--- config.mk ---
export PLATFORM = asap7
export DESIGN_NAME = pattern_det_ctrl_flat
export DESIGN_NICKNAME = d
export VERILOG_FILES = /design/src/rtl/pattern_det_pkg.sv /design/src/rtl/pattern_det_ctrl_if.sv /design/src/rtl/pattern_match_core.sv /design/src/rtl/pattern_det_ctrl.sv /design/src/flat_wrapper.sv
export SDC_FILE = /design/constraint.sdc
export NUM_CORES = 1
export LEC_CHECK = 0
export ABC_AREA = 1
export BUFFER_PORTS_ARGS = -buffer_cell BUFx2_ASAP7_75t_R
export CORE_UTILIZATION = 25
export CORNER = BC
export CTS_BUF_LIST = BUFx16f_ASAP7_75t_R
export CTS_CLUSTER_DIAMETER = 15
export DETAILED_ROUTE_END_ITERATION = 8
export PLACE_DENSITY_LB_ADDON = 0.1
export SETUP_SLACK_MARGIN = 40.0
export SLEW_MARGIN = 20
export SYNTH_ARGS = -nofsm -noshare
export SYNTH_HDL_FRONTEND = slang
export SYNTH_HIERARCHICAL = 1
export SYNTH_MINIMUM_KEEP_SIZE = 0
export SYNTH_SLANG_ARGS = --single-unit
--- constraint.sdc ---
# times in ps, capacitances in fF
create_clock -name clk -period 309 [get_ports clk]
set_input_delay 46.35 -clock clk [delete_from_list [all_inputs] [get_ports clk]]
set_output_delay 46.35 -clock clk [all_outputs]
set_load 1 [all_outputs]
--- src/rtl/pattern_det_pkg.sv ---
// Shared definitions for the serial pattern detection controller:
// FSM state encodings and default widths.
package pattern_det_pkg;

  localparam int PAT_W_DEF  = 4;
  localparam int WORD_W_DEF = 8;
  localparam int CNT_W_DEF  = 8;

  typedef enum logic [1:0] {
    ST_IDLE  = 2'd0,
    ST_LOAD  = 2'd1,
    ST_SHIFT = 2'd2
  } state_t;

endpackage

--- src/rtl/pattern_det_ctrl_if.sv ---
// Word stream into the pattern detection controller: valid/ready handshake.
interface pattern_det_ctrl_if
  import pattern_det_pkg::*;
#(
  parameter int WORD_W = WORD_W_DEF
);
  logic              s_valid;
  logic [WORD_W-1:0] s_data;
  logic              s_ready;

  modport master (output s_valid, output s_data, input s_ready);
  modport slave  (input s_valid, input s_data, output s_ready);
endinterface

--- src/rtl/pattern_match_core.sv ---
// Serial matcher: shift history plus fill level, compared against the low
// len bits of the pattern. hit is combinational and only asserted with bit_en.
module pattern_match_core
  import pattern_det_pkg::*;
#(
  parameter  int PAT_W = PAT_W_DEF,
  localparam int LEN_W = $clog2(PAT_W + 1)
) (
  input  logic             clk,
  input  logic             rst_n,
  input  logic             bit_in,
  input  logic             bit_en,
  input  logic             clr,
  input  logic [LEN_W-1:0] len,
  input  logic [PAT_W-1:0] pattern,
  input  logic             overlap,
  output logic             hit
);

  logic [PAT_W-1:0] hist_q, hist_n, mask;
  logic [LEN_W-1:0] fill_q, fill_n;

  always_comb begin
    hist_n = {hist_q[PAT_W-2:0], bit_in};
    fill_n = (fill_q >= LEN_W'(PAT_W)) ? LEN_W'(PAT_W) : fill_q + LEN_W'(1);
    for (int i = 0; i < PAT_W; i++) begin
      mask[i] = (i < int'(len));
    end
    hit = bit_en && (fill_n >= len) && ((hist_n & mask) == (pattern & mask));
  end

  // Non-overlapping mode restarts the search from an empty history after a hit.
  always_ff @(posedge clk or negedge rst_n) begin
    if (!rst_n) begin
      hist_q <= '0;
      fill_q <= '0;
    end else if (clr) begin
      hist_q <= '0;
      fill_q <= '0;
    end else if (bit_en) begin
      if (hit && !overlap) begin
        hist_q <= '0;
        fill_q <= '0;
      end else begin
        hist_q <= hist_n;
        fill_q <= fill_n;
      end
    end
  end

endmodule

--- src/rtl/pattern_det_ctrl.sv ---
// Sequencer for serial pattern detection: accepts words, serializes them
// MSB-first into the matcher, counts hits and ends the run at the target.
//   state    | meaning
//   ST_IDLE  | waiting for start, config may be re-latched
//   ST_LOAD  | s_ready high, waiting for the next word
//   ST_SHIFT | feeding one bit per cycle into the matcher
module pattern_det_ctrl
  import pattern_det_pkg::*;
#(
  parameter  int PAT_W  = PAT_W_DEF,
  parameter  int WORD_W = WORD_W_DEF,
  parameter  int CNT_W  = CNT_W_DEF,
  localparam int LEN_W  = $clog2(PAT_W + 1),
  localparam int IDX_W  = $clog2(WORD_W)
) (
  input  logic             clk,
  input  logic             rst_n,
  input  logic             start,
  input  logic             abort,
  input  logic [PAT_W-1:0] cfg_pattern,
  input  logic [LEN_W-1:0] cfg_len,
  input  logic             cfg_overlap,
  input  logic [CNT_W-1:0] cfg_target,
  pattern_det_ctrl_if.slave s_if,
  output logic             busy,
  output logic             det_pulse,
  output logic [CNT_W-1:0] det_count,
  output logic             done,
  output logic             cfg_err
);

  state_t            state_q, state_d;
  logic [WORD_W-1:0] word_q, word_d;
  logic [IDX_W-1:0]  idx_q, idx_d;
  logic [CNT_W-1:0]  cnt_d;
  logic [PAT_W-1:0]  pat_q, pat_d;
  logic [LEN_W-1:0]  len_q, len_d;
  logic              ovl_q, ovl_d;
  logic [CNT_W-1:0]  tgt_q, tgt_d;
  logic [CNT_W:0]    cnt_inc;
  logic              det_d, done_d, err_d, clr, bit_en, hit, len_ok, ready_q;

  assign len_ok  = (cfg_len != '0) && (cfg_len <= LEN_W'(PAT_W));
  assign bit_en  = (state_q == ST_SHIFT) && !abort;
  assign cnt_inc = {1'b0, det_count} + (CNT_W + 1)'(1);
  assign s_if.s_ready = ready_q;

  pattern_match_core #(.PAT_W(PAT_W)) u_core (
    .clk     (clk),
    .rst_n   (rst_n),
    .bit_in  (word_q[WORD_W-1]),
    .bit_en  (bit_en),
    .clr     (clr),
    .len     (len_q),
    .pattern (pat_q),
    .overlap (ovl_q),
    .hit     (hit)
  );

  always_comb begin
    state_d = state_q;
    word_d  = word_q;
    idx_d   = idx_q;
    cnt_d   = det_count;
    pat_d   = pat_q;
    len_d   = len_q;
    ovl_d   = ovl_q;
    tgt_d   = tgt_q;
    det_d   = 1'b0;
    done_d  = 1'b0;
    err_d   = 1'b0;
    clr     = 1'b0;
    if (abort) begin
      state_d = ST_IDLE;
    end else begin
      case (state_q)
        ST_IDLE: begin
          if (start && len_ok) begin
            pat_d   = cfg_pattern;
            len_d   = cfg_len;
            ovl_d   = cfg_overlap;
            tgt_d   = cfg_target;
            cnt_d   = '0;
            clr     = 1'b1;
            state_d = ST_LOAD;
          end else if (start) begin
            err_d = 1'b1;
          end
        end
        ST_LOAD: begin
          if (s_if.s_valid) begin
            word_d  = s_if.s_data;
            idx_d   = '0;
            state_d = ST_SHIFT;
          end
        end
        ST_SHIFT: begin
          // The word register shifts left so the current bit is always its MSB.
          word_d = word_q << 1;
          idx_d  = idx_q + IDX_W'(1);
          if (idx_q == IDX_W'(WORD_W - 1)) state_d = ST_LOAD;
          if (hit) begin
            det_d = 1'b1;
            if (det_count != {CNT_W{1'b1}}) cnt_d = cnt_inc[CNT_W-1:0];
            if ((tgt_q != '0) && (cnt_inc == {1'b0, tgt_q})) begin
              done_d  = 1'b1;
              state_d = ST_IDLE;
            end
          end
        end
        default: state_d = ST_IDLE;
      endcase
    end
  end

  always_ff @(posedge clk or negedge rst_n) begin
    if (!rst_n) begin
      state_q   <= ST_IDLE;
      word_q    <= '0;
      idx_q     <= '0;
      pat_q     <= '0;
      len_q     <= '0;
      ovl_q     <= 1'b0;
      tgt_q     <= '0;
      det_count <= '0;
      det_pulse <= 1'b0;
      done      <= 1'b0;
      cfg_err   <= 1'b0;
      busy      <= 1'b0;
      ready_q   <= 1'b0;
    end else begin
      state_q   <= state_d;
      word_q    <= word_d;
      idx_q     <= idx_d;
      pat_q     <= pat_d;
      len_q     <= len_d;
      ovl_q     <= ovl_d;
      tgt_q     <= tgt_d;
      det_count <= cnt_d;
      det_pulse <= det_d;
      done      <= done_d;
      cfg_err   <= err_d;
      busy      <= (state_d != ST_IDLE);
      ready_q   <= (state_d == ST_LOAD);
    end
  end

endmodule

--- src/flat_wrapper.sv ---
// flat-port wrapper written by rule: the top's interface ports become plain ports
module pattern_det_ctrl_flat import pattern_det_pkg::*;
#(
  parameter  int PAT_W  = PAT_W_DEF,
  parameter  int WORD_W = WORD_W_DEF,
  parameter  int CNT_W  = CNT_W_DEF,
  localparam int LEN_W  = $clog2(PAT_W + 1),
  localparam int IDX_W  = $clog2(WORD_W)
)
  (clk, rst_n, start, abort, cfg_pattern, cfg_len, cfg_overlap, cfg_target, busy, det_pulse, det_count, done, cfg_err, s_if_s_valid, s_if_s_data, s_if_s_ready);
  pattern_det_ctrl_if #(.WORD_W(WORD_W)) s_if_i ();
  input  logic clk;
  input  logic rst_n;
  input  logic start;
  input  logic abort;
  input  logic [PAT_W-1:0] cfg_pattern;
  input  logic [LEN_W-1:0] cfg_len;
  input  logic cfg_overlap;
  input  logic [CNT_W-1:0] cfg_target;
  output logic busy;
  output logic det_pulse;
  output logic [CNT_W-1:0] det_count;
  output logic done;
  output logic cfg_err;
  input wire logic [$bits(s_if_i.s_valid)-1:0] s_if_s_valid;
  input wire logic [$bits(s_if_i.s_data)-1:0] s_if_s_data;
  output wire logic [$bits(s_if_i.s_ready)-1:0] s_if_s_ready;
  assign s_if_i.s_valid = s_if_s_valid;
  assign s_if_i.s_data = s_if_s_data;
  assign s_if_s_ready = s_if_i.s_ready;
  pattern_det_ctrl #(.PAT_W(PAT_W), .WORD_W(WORD_W), .CNT_W(CNT_W)) u_core (.clk(clk), .rst_n(rst_n), .start(start), .abort(abort), .cfg_pattern(cfg_pattern), .cfg_len(cfg_len), .cfg_overlap(cfg_overlap), .cfg_target(cfg_target), .s_if(s_if_i), .busy(busy), .det_pulse(det_pulse), .det_count(det_count), .done(done), .cfg_err(cfg_err));
endmodule
==> results of run 1 <==
==> through the flow <==
step	utilization, %	instance area (um2)
after floorplan	-	44.9
after CTS	30.6	51.8
final	30.8	52.1
after global routing	30.8	52.1
after detailed placement	29.5	50.0
after global placement	29.5	50.0
==> cell families (layout without fill, tap and decap cells) <==
group                     count (synthesis)  count (layout)
DFF                                      47              47
buffers and inverters                    68             113
AOI/OAI and AO/OA                        76              76
other                                     2              47
xor gates and xnor gates                  8               8
and+or+nand+nor                         122             122
==> critical path: cells and delay by family (launching register included) <==
kind	cells	cell delay [ps]
and+or+nand+nor	6	103
DFF	1	64
buffers and inverters	3	34
AOI/OAI and AO/OA	2	31
==> area by class of cell <==
class                           instances  area [um2]
Clock inverter                          3       0.233
Clock buffer                            5        1.60
Tap cell                               96        2.80
Multi-Input combinational cell        206        21.3
Tie cell                               47        2.06
Inverter                               58        2.77
Fill cell                             830         117
Timing Repair Buffer                   47        3.51
Sequential cell                        47        17.8
==> routing by layer <==
metal,vias to the layer above,wire length [um]
M4,32,37
M5,0,30
M6,0,0
M3,72,467
M1,1155,-
M7,-,0
M2,1601,395
==> state kept, by name, indices dropped and copies added (netlist names) <==
signal and count:
u_core/u_core/hist_q 3, u_core/s_if.s_ready 1, u_core/word_q 8, u_core/tgt_q 8, u_core/state_q 1, u_core/idx_q 3, u_core/u_core/fill_q 3, u_core/ovl_q 1
u_core/done 1, u_core/busy 1, u_core/pat_q 4, u_core/len_q 3, u_core/det_pulse 1, u_core/cfg_err 1, u_core/det_count 8
==> power breakdown <==
part           switching, mW  internal, mW  total, mW
combinational          0.131         0.111      0.242
clock                 0.0981         0.152      0.250
sequential            0.0370         0.240      0.277
==> what timing repair did <==
| item | 4_1_cts | 5_1_grt |
|---|---|---|
| endpoints found under the hold margin | 0 | 0 |
| resized for setup | 0 | 1 |
| setup endpoints to repair | 0 | 5 |
| setup buffers | 0 | 3 |
==> path summary, 6_finish.rpt <==
check / from / end / slack, ps / cells past startpoint
min in group asynchronous: rst_n / u_core/det_count[2] / 47 / 1
max in group asynchronous: rst_n / u_core/word_q[3] / 230 / 1
max reg2reg: u_core/det_count[1] / u_core/det_count[7] / 55 / 11
min: cfg_target[0] / u_core/tgt_q[0] / 27 / 2
min reg2reg: u_core/idx_q[2] / u_core/idx_q[2] / 49 / 2
max: u_core/det_count[1] / u_core/det_count[7] / 55 / 11
==> cell usage in the layout, fill, tap and decap left out, types with 2 or more instances in the layout <==
cell and count:
AND2x2 8, AND3x1 23, AND4x1 3, AO21x1 38, AOI21x1 10, BUFx16f 5
BUFx2 41, BUFx3 6, DFFASRHQNx1 47, INVx1 49, INVx2 6, INVx3 3
INVx4 2, NAND2x1 29, NAND2x2 6, NAND3x1 7, NOR2x1 35, NOR2x2 3
OA21x2 2, OAI21x1 18, OAI22x1 5, OR2x2 2, TIEHIx1 47, XOR2x2 6
==> metrics.cfg, run 1 <==
[final_layout]
drive_gt1_share_pct = 23.5
stdcell_count = 509
n_antenna_cell = 0
nets = 441
area_delta_synth_final_pct = 21.4

[yosys]
async_flop_share_pct = 100
syn_inst = 323
synth_comb_area_leader = simple AND/OR/NAND/NOR gates
synth_seq_cells = 47
yosys-top-cells-area = DFFASRHQNx1 41%, AO21x1 7.7%, NOR2x1 7.1%
ys_warn_count = 34
yosys.area.top_type = DFFASRHQNx1
synth_compound_area_share_pct = 18.4
syn_area_um2 = 42.9
synth-xor-area-share_pct = 3.02
synth_most_common_cell = INVx1
yosys.area_share.adder_pct = 0
netlist.area_leader.share_pct = 41.5
yosysUniqueCellTypes = 35
synth-simple-area-share_pct = 28.2
yosysSeqAreaShare_pct = 41.5
synth_ff_type = DFFASRHQNx1
avgSynthCellArea_um2 = 0.133
ys_top_cells_by_count = 49 x INVx1, 47 x DFFASRHQNx1, 38 x AO21x1, 35 x NOR2x1, 29 x NAND2x1

[setup_path]
max_stage_delay_ps = 64
cp_common_cell = NAND2x2
crit_fanout = 7
worstSetupEndpointType = flip-flop
path_cells = NOR2x2, NAND2x2, INVx2, NAND2x2, NOR2x2, INVx3, AO21x2, NAND2x2, INVx6, NAND2x2, OAI22x1
cpMaxStageDelayCell = DFFASRHQNx1
arrival_ps = 271
required_ps = 326
worst_setup_path_start_kind = flip-flop
critical_path_class = reg2reg

[timing]
min_period_ps = 254
finalClockSkew_ps = 2.67
setup_ws_ps = 54.7
holdWs_ps = 27.1
post-route-period-util_pct = 82.3
slew_headroom_pct = 47.2
fin_setup_tns_ps = 0
max_freq_ghz = 3.93
hold_viol_final = 0
setup_viol = 0
max_slew.worst_pin.slew_ps = 169
rsz0062_at_grt = no
slew_violations = 0

[grt]
grt_use_m3_pct = 10.6
grt_overflow = 0
grt_start_max_net_pins = 48
grt_busiest_layer = M2
first_global_vias = 2781
grt_pass1_wl_um = 1440
grtUsagem4_pct = 1.54
grt_usage_pct = 5.16
use_m2_pct = 11.1

[die]
placementRows = 48
die_w_um = 15.1
initial_utilization_pct = 25.4
fp.dieH_um = 15.1
die-area_um2 = 228
pin_count = 42
core-area_um2 = 169

[clocking]
clock_sinks = 47
clock_latency_ps = 33
clockBufferDepth = 2
postCtsHoldBufs = 0
clkTransAtPathRegs_ps = 9
cts_made_buffers = 5
cts_tree = built
clock-root-buffer = BUFx16f
cts_max_level = 2

[routing]
drt_first_pass_iters = 2
post_drt_wl_per_cell_um = 1.83
drtIter0Drc = 35
drcViolationCount = 0
vias = 2860
ant_nets = 0
routed_wl_um = 930
viasPerCell = 5.62

[power_and_ir_drop]
power.total_mw = 0.769
ir_worst_vdd_v = 0.00352
p_leak_nw = 25.3
powerDensity_nw_per_um2 = 14800

[outcome]
outcome = finished clean

[place]
port_buffers = 41
preCtsSetupSlack_ps = 53.9
gp_congestion = 0.543
dp_hpwl_um = 720
dpl.cell_count = 498

[hold_path]
hold_path_class = in2reg

[run]
drv_cap = 0

Power figures use the tool's default switching activity.
==> run 2, diff against run 1 <==
ABC_AREA = 0   (was 1)
clock period = 270 ps   (was 309 ps; I/O delays follow)
==> run 2 against run 1 <==
First-iteration DRC count increased by 5.7%. Sequential share of layout area increased by 1.8 points. Critical path depth stayed put. Die area shrank 8.7%.
==> metrics.cfg, run 2 <==
[outcome]
outcome = finished clean

[yosys]
ys_warn_count = 34  ; unchanged
syn_inst = 275  ; -15%
synth_most_common_cell = DFFASRHQNx1
netlist.area_leader.share_pct = 46.1  ; +4.6 points
avgSynthCellArea_um2 = 0.140  ; +5.7%
yosys-top-cells-area = DFFASRHQNx1 46%, AO21x1 8.4%, NOR2x1 5.0%
yosys.area.top_type = DFFASRHQNx1
yosysSeqAreaShare_pct = 46.1  ; +4.6 points
async_flop_share_pct = 100  ; unchanged
ys_top_cells_by_count = 47 x DFFASRHQNx1, 43 x INVx1, 37 x AO21x1, 22 x NOR2x1, 12 x NAND2x1
syn_area_um2 = 38.6  ; -10%
yosysUniqueCellTypes = 35  ; unchanged
synth_ff_type = DFFASRHQNx1
synth_seq_cells = 47  ; unchanged

[die]
pin_count = 42  ; unchanged
fp.dieH_um = 14.4  ; -4.5%
core-area_um2 = 150  ; -11%
placementRows = 45  ; -6.3%
die-area_um2 = 208  ; -8.7%
initial_utilization_pct = 25.7  ; +0.36 points
die_w_um = 14.4  ; -4.5%

[place]
dp_hpwl_um = 633  ; -12%
port_buffers = 41  ; unchanged
preCtsSetupSlack_ps = 11.7  ; -42.2 ps
gp_congestion = 0.508  ; -6.4%
dpl.cell_count = 457  ; -8.2%
dpl-instance-area_um2 = 47.0  ; -6.1%

[routing]
viasPerCell = 6.10  ; +8.6%
ant_nets = 0  ; unchanged
vias = 2869  ; +0.31%
drt_first_pass_iters = 4  ; +2
routed_wl_um = 868  ; -6.7%
post_drt_wl_per_cell_um = 1.85  ; +1.1%
drcViolationCount = 0  ; unchanged
drtIter0Drc = 37  ; +5.7%

[timing]
setup_ws_ps = 18.5  ; -36.2 ps
finalClockSkew_ps = 2.57  ; -0.102 ps
max_slew.worst_pin.slew_ps = 163  ; -6.15 ps
min_period_ps = 251  ; -2.81 ps
post-route-period-util_pct = 93.1  ; +11 points
slew_headroom_pct = 49.1  ; +1.9 points
holdWs_ps = 19.2  ; -7.91 ps
slew_violations = 0  ; unchanged
rsz0062_at_grt = yes
hold_viol_final = 0  ; unchanged
setup_viol = 0  ; unchanged
max_freq_ghz = 3.98  ; +1.1%

[setup_path]
arrival_ps = 270  ; about the same
crit_fanout = 6  ; -1
critical_path_class = reg2reg
required_ps = 289  ; -37 ps
worstSetupEndpointType = flip-flop
worst_setup_path_start_kind = flip-flop

[final_layout]
stdcell_count = 470  ; -7.7%
post-route-cell-area_um2 = 49.5  ; -5.0%
area_delta_synth_final_pct = 28.2
nets = 408  ; -7.5%
reg_top3 = u_core/det_count (8), u_core/tgt_q (8), u_core/word_q (8)
final_cell_mix = 47 x DFFASRHQNx1, 47 x TIEHIx1, 41 x BUFx2
n_antenna_cell = 0  ; unchanged
drive_gt1_share_pct = 34.5  ; +11 points

[power_and_ir_drop]
swShare_pct = 30.7  ; -3.9 points
p_int_mw = 0.590  ; +17%
clkPwrFrac_pct = 32.9  ; +0.3 points
switchingPower_mw = 0.261  ; -1.7%
ir_worst_vdd_v = 0.00491  ; +39%
seqPwrFrac_pct = 39.0  ; +3.0 points
p_comb_share_pct = 28.1  ; -3.3 points
p_leak_nw = 26.4  ; +4.2%
powerDensity_nw_per_um2 = 17200  ; +16%

[clocking]
clock-root-buffer = BUFx16f
clock_latency_ps = 34  ; about the same
clockBufferDepth = 2  ; unchanged
clock_sinks = 47  ; unchanged
cts_max_level = 2  ; unchanged
cts_made_buffers = 5  ; unchanged
clkTransAtPathRegs_ps = 10  ; about the same
cts_tree = built

[hold_path]
hold_path_class = in2reg

[grt]
first_global_vias = 2639  ; -5.1%
grt_pass1_wl_um = 1330  ; -7.7%
grt_overflow = 0  ; unchanged
grt_start_max_net_pins = 48  ; unchanged
grt_usage_pct = 5.19  ; +0.036 points

[run]
drv_cap = 0  ; unchanged

run 2: metrics by stage:
step / power, mW / setup TNS, ps / util (%)
6_report: 0.852 / 0 / 33.0
5_1_grt: 0.883 / 0 / 33.0
4_1_cts: 0.857 / 0 / 32.9
3_5_place_dp: 0.571 / 0 / 31.3
3_3_place_gp: 0.571 / 0 / 31.3
2_1_floorplan: 0.524 / -129 / -
run 2: area by class of cell:
class                   instances  area, um2
clock buffers                   5       1.60
clock inverters                 3      0.190
fillers                       756        101
inverters                      44       2.06
multi-input cells             175       18.5
flip-flops and latches         47       17.8
well taps                      90       2.62
tie cells                      47       2.06
repair buffers                 59       4.74
run 2: cell families (layout without fill, tap and decap cells):
logic type                after synthesis  after routing  share of synthesized area [%]
AOI/OAI and AO/OA                      77             77                           21.5
xor gates and xnor gates               14             14                           5.89
buffers and inverters                  51            111                           6.38
DFF                                    47             47                           46.1
other                                   2             47                          0.226
and+or+nand+nor                        84             84                           19.9
run 2: what timing repair did:
action / 4_1_cts / 5_1_grt
gates resized for setup: 8 / 0
pin swaps: 6 / 3
setup buffers: 3 / 2
setup endpoints to repair: 12 / 12
hold buffers: 0 / 0
run 2: power by group through the flow:
stage	clock network [mW]	registers [mW]	logic, mW
CTS	0.287	0.333	0.237
detailed placement	0	0.335	0.236
floorplan	0	0.331	0.193
global route	0.296	0.336	0.252
finish	0.280	0.332	0.239
global placement	0	0.336	0.235
run 2: per-layer routing:
| layer | routed length (um) | part of all wire, % | up-vias | GRT usage (%) |
|---|---|---|---|---|
| M1 | - | - | 1090 | - |
| M4 | 53 | 6.1 | 30 | 2.00 |
| M3 | 411 | 47 | 98 | 9.86 |
| M7 | 0 | 0 | - | 0 |
| M5 | 35 | 4.0 | 0 | 1.98 |
| M6 | 0 | 0 | 0 | 0 |
| M2 | 368 | 42 | 1651 | 11.7 |
run 2: final timing paths:
| check | end | cells past startpoint | slack [ps] | startpoint |
|---|---|---|---|---|
| min in group asynchronous | u_core/len_q[2] | 1 | 40 | rst_n |
| max in group asynchronous | u_core/det_count[0] | 1 | 200 | rst_n |
| min | u_core/tgt_q[0] | 2 | 19 | cfg_target[0] |
| max reg2reg | u_core/det_count[4] | 11 | 19 | u_core/s_if.s_ready |
| max | u_core/det_count[4] | 11 | 19 | u_core/s_if.s_ready |
| min reg2reg | u_core/word_q[2] | 1 | 39 | u_core/word_q[2] |
run 2: worst max-delay path, stage by stage (launching register included):
cell         delay (ps)
DFFASRHQNx1          42
INVx1                12
OR3x2                33
INVx3                10
INVx4                 6
OR5x2                40
INVx3                10
BUFx6f               14
AND3x4               22
BUFx6f               14
AND3x1               17
AO21x1               12
==> run 3, diff against run 2 <==
ABC_AREA = 1   (was 0)
==> run 3 against run 2 <==
Core utilization down 1.3 points. Register-to-register slack better by 30 ps. Sequential share of layout area down 2.8 points. Critical path type unchanged. Largest cell class unchanged. Clock skew down 0.35 ps. Clock power about the same. Routed wire length up 6.9%. Via count up 5.2%.
==> metrics.cfg, run 3 (synthesis results as in run 1) <==
[outcome]
outcome = finished clean

[setup_path]
worst_setup_path_start_kind = flip-flop
crit_fanout = 5  ; -1
required_ps = 288  ; about the same
critical_path_class = reg2reg
worstSetupEndpointType = flip-flop
reg2regPathDepth = 9  ; -2
arrival_ps = 239  ; -31 ps

[die]
initial_utilization_pct = 25.4  ; -0.36 points
placementRows = 48  ; +6.7%
die_w_um = 15.1  ; +4.7%
core-area_um2 = 169  ; +13%
pin_count = 42  ; unchanged
fp.dieH_um = 15.1  ; +4.7%
die-area_um2 = 228  ; +9.6%

[timing]
post-route-period-util_pct = 82.1  ; -11 points
fin_setup_tns_ps = 0  ; unchanged
setup_viol = 0  ; unchanged
hold_viol_final = 0  ; unchanged
min_period_ps = 222  ; -29.8 ps
rsz0062_at_grt = no
max_slew.worst_pin.slew_ps = 170  ; +7.21 ps
finalClockSkew_ps = 2.23  ; -0.345 ps
holdWs_ps = 20.6  ; +1.40 ps
setup_ws_ps = 48.4  ; +29.8 ps
slew_violations = 0  ; unchanged
max_freq_ghz = 4.51  ; +13%
slew_headroom_pct = 46.9  ; -2.3 points

[clocking]
postCtsHoldBufs = 0  ; unchanged
cts_made_buffers = 5  ; unchanged
clock-root-buffer = BUFx16f
cts_max_level = 2  ; unchanged
cts_tree = built
clock_latency_ps = 33  ; about the same
clock_sinks = 47  ; unchanged
clockBufferDepth = 2  ; unchanged
clkTransAtPathRegs_ps = 10  ; about the same

[final_layout]
final_common_cell = INVx1
fillers = 850  ; +12%
final_cell_mix = 49 x INVx1, 47 x DFFASRHQNx1, 47 x TIEHIx1
nets = 458  ; +12%
n_antenna_cell = 0  ; unchanged
drive_gt1_share_pct = 26.7  ; -7.7 points
post-route-cell-area_um2 = 53.7  ; +8.4%
area_delta_synth_final_pct = 25.1
reg_top3 = u_core/det_count (8), u_core/tgt_q (8), u_core/word_q (8)

[power_and_ir_drop]
power.total_mw = 0.872  ; +2.4%
swShare_pct = 34.3  ; +3.6 points
ir_worst_vdd_v = 0.00443  ; -9.8%
clkPwrFrac_pct = 31.8  ; -1.1 points
p_comb_share_pct = 32.1  ; +4.0 points
powerDensity_nw_per_um2 = 16200  ; -5.5%
switchingPower_mw = 0.299  ; +14%
seqPwrFrac_pct = 36.2  ; -2.8 points
p_int_mw = 0.573  ; -2.9%
p_leak_nw = 27.7  ; +5.1%

[place]
preCtsSetupSlack_ps = 35.6  ; +24.0 ps
port_buffers = 41  ; unchanged
dpl-instance-area_um2 = 50.3  ; +7.1%
gp_congestion = 0.551  ; +8.5%
dp_hpwl_um = 706  ; +12%

[run]
drv_cap = 0  ; unchanged

[grt]
grt_start_max_net_pins = 48  ; unchanged
grt_pass1_wl_um = 1440  ; +8.2%
first_global_vias = 2865  ; +8.6%
grt_overflow = 0  ; unchanged
grt_usage_pct = 5.13  ; -0.062 points

[hold_path]
hold-path-cell-count = 2  ; unchanged
hold_path_class = in2reg

[routing]
vias = 3019  ; +5.2%
viasPerCell = 5.74  ; -6.0%
drt_first_pass_iters = 4  ; unchanged
routed_wl_um = 928  ; +6.9%
drtIter0Drc = 65  ; +76%
drcViolationCount = 0  ; unchanged
ant_nets = 0  ; unchanged
post_drt_wl_per_cell_um = 1.76  ; -4.5%

-- run 3: timing repair --
item                                    4_1_cts  5_1_grt
endpoints found under the setup margin        8        9
pin swaps                                     0        7
endpoints found under the hold margin         0        0
setup buffers                                 4       13
gates resized for setup                       0        4
-- run 3: cell type report --
class                   instances  area [um2]  share of cell area [%]
tie cells                      47        2.06                    3.83
inverters                      58        2.83                    5.27
well taps                      96        2.80                    5.21
clock inverters                 3       0.146                   0.272
multi-input cells             206        21.4                    39.9
flip-flops and latches         47        17.8                    33.2
repair buffers                 64        5.00                    9.31
clock buffers                   5        1.60                    2.99
-- run 3: layer usage --
| metal | vias up | share of wire (%) | GRT usage [%] | wire length (um) |
|---|---|---|---|---|
| M7 | - | 0 | 0 | 0 |
| M6 | 0 | 0 | 0 | 0 |
| M5 | 0 | 4.0 | 2.13 | 37 |
| M4 | 35 | 4.5 | 1.59 | 42 |
| M3 | 102 | 51 | 10.8 | 474 |
| M2 | 1695 | 40 | 10.4 | 374 |
| M1 | 1187 | - | - | - |
-- run 3: path summary, 6_finish.rpt --
| path | to | from | slack (ps) |
|---|---|---|---|
| worst max-delay path | u_core/busy | u_core/det_count[2] | 48 |
| worst min-delay path | u_core/tgt_q[0] | cfg_target[0] | 21 |
| worst max register to register | u_core/busy | u_core/det_count[2] | 48 |
| worst min register to register | u_core/idx_q[2] | u_core/idx_q[2] | 48 |
| max in group asynchronous | u_core/idx_q[0] | rst_n | 197 |
| min in group asynchronous | u_core/det_count[0] | rst_n | 40 |
-- run 3: power by group through the flow --
stage	clock network [mW]	logic, mW	registers [mW]
2_1_floorplan	0	0.239	0.314
3_3_place_gp	0	0.277	0.319
3_5_place_dp	0	0.276	0.320
4_1_cts	0.282	0.279	0.316
5_1_grt	0.290	0.295	0.318
6_report	0.277	0.280	0.315
-- run 3: critical path, stage by stage (launching register included) --
cell         delay [ps]
DFFASRHQNx1          52
NOR2x1               22
AND2x2               28
NAND2x1               9
NAND2x1              15
XOR2x2               27
NOR2x1               12
NAND3x1              16
AOI21x1              13
OAI21x1              10
-- run 3: through the flow --
stage	std cells	util (%)
floorplan	368	-
global placement	501	29.7
detailed placement	501	29.7
CTS	513	30.9
global route	526	31.7
finish	526	31.7
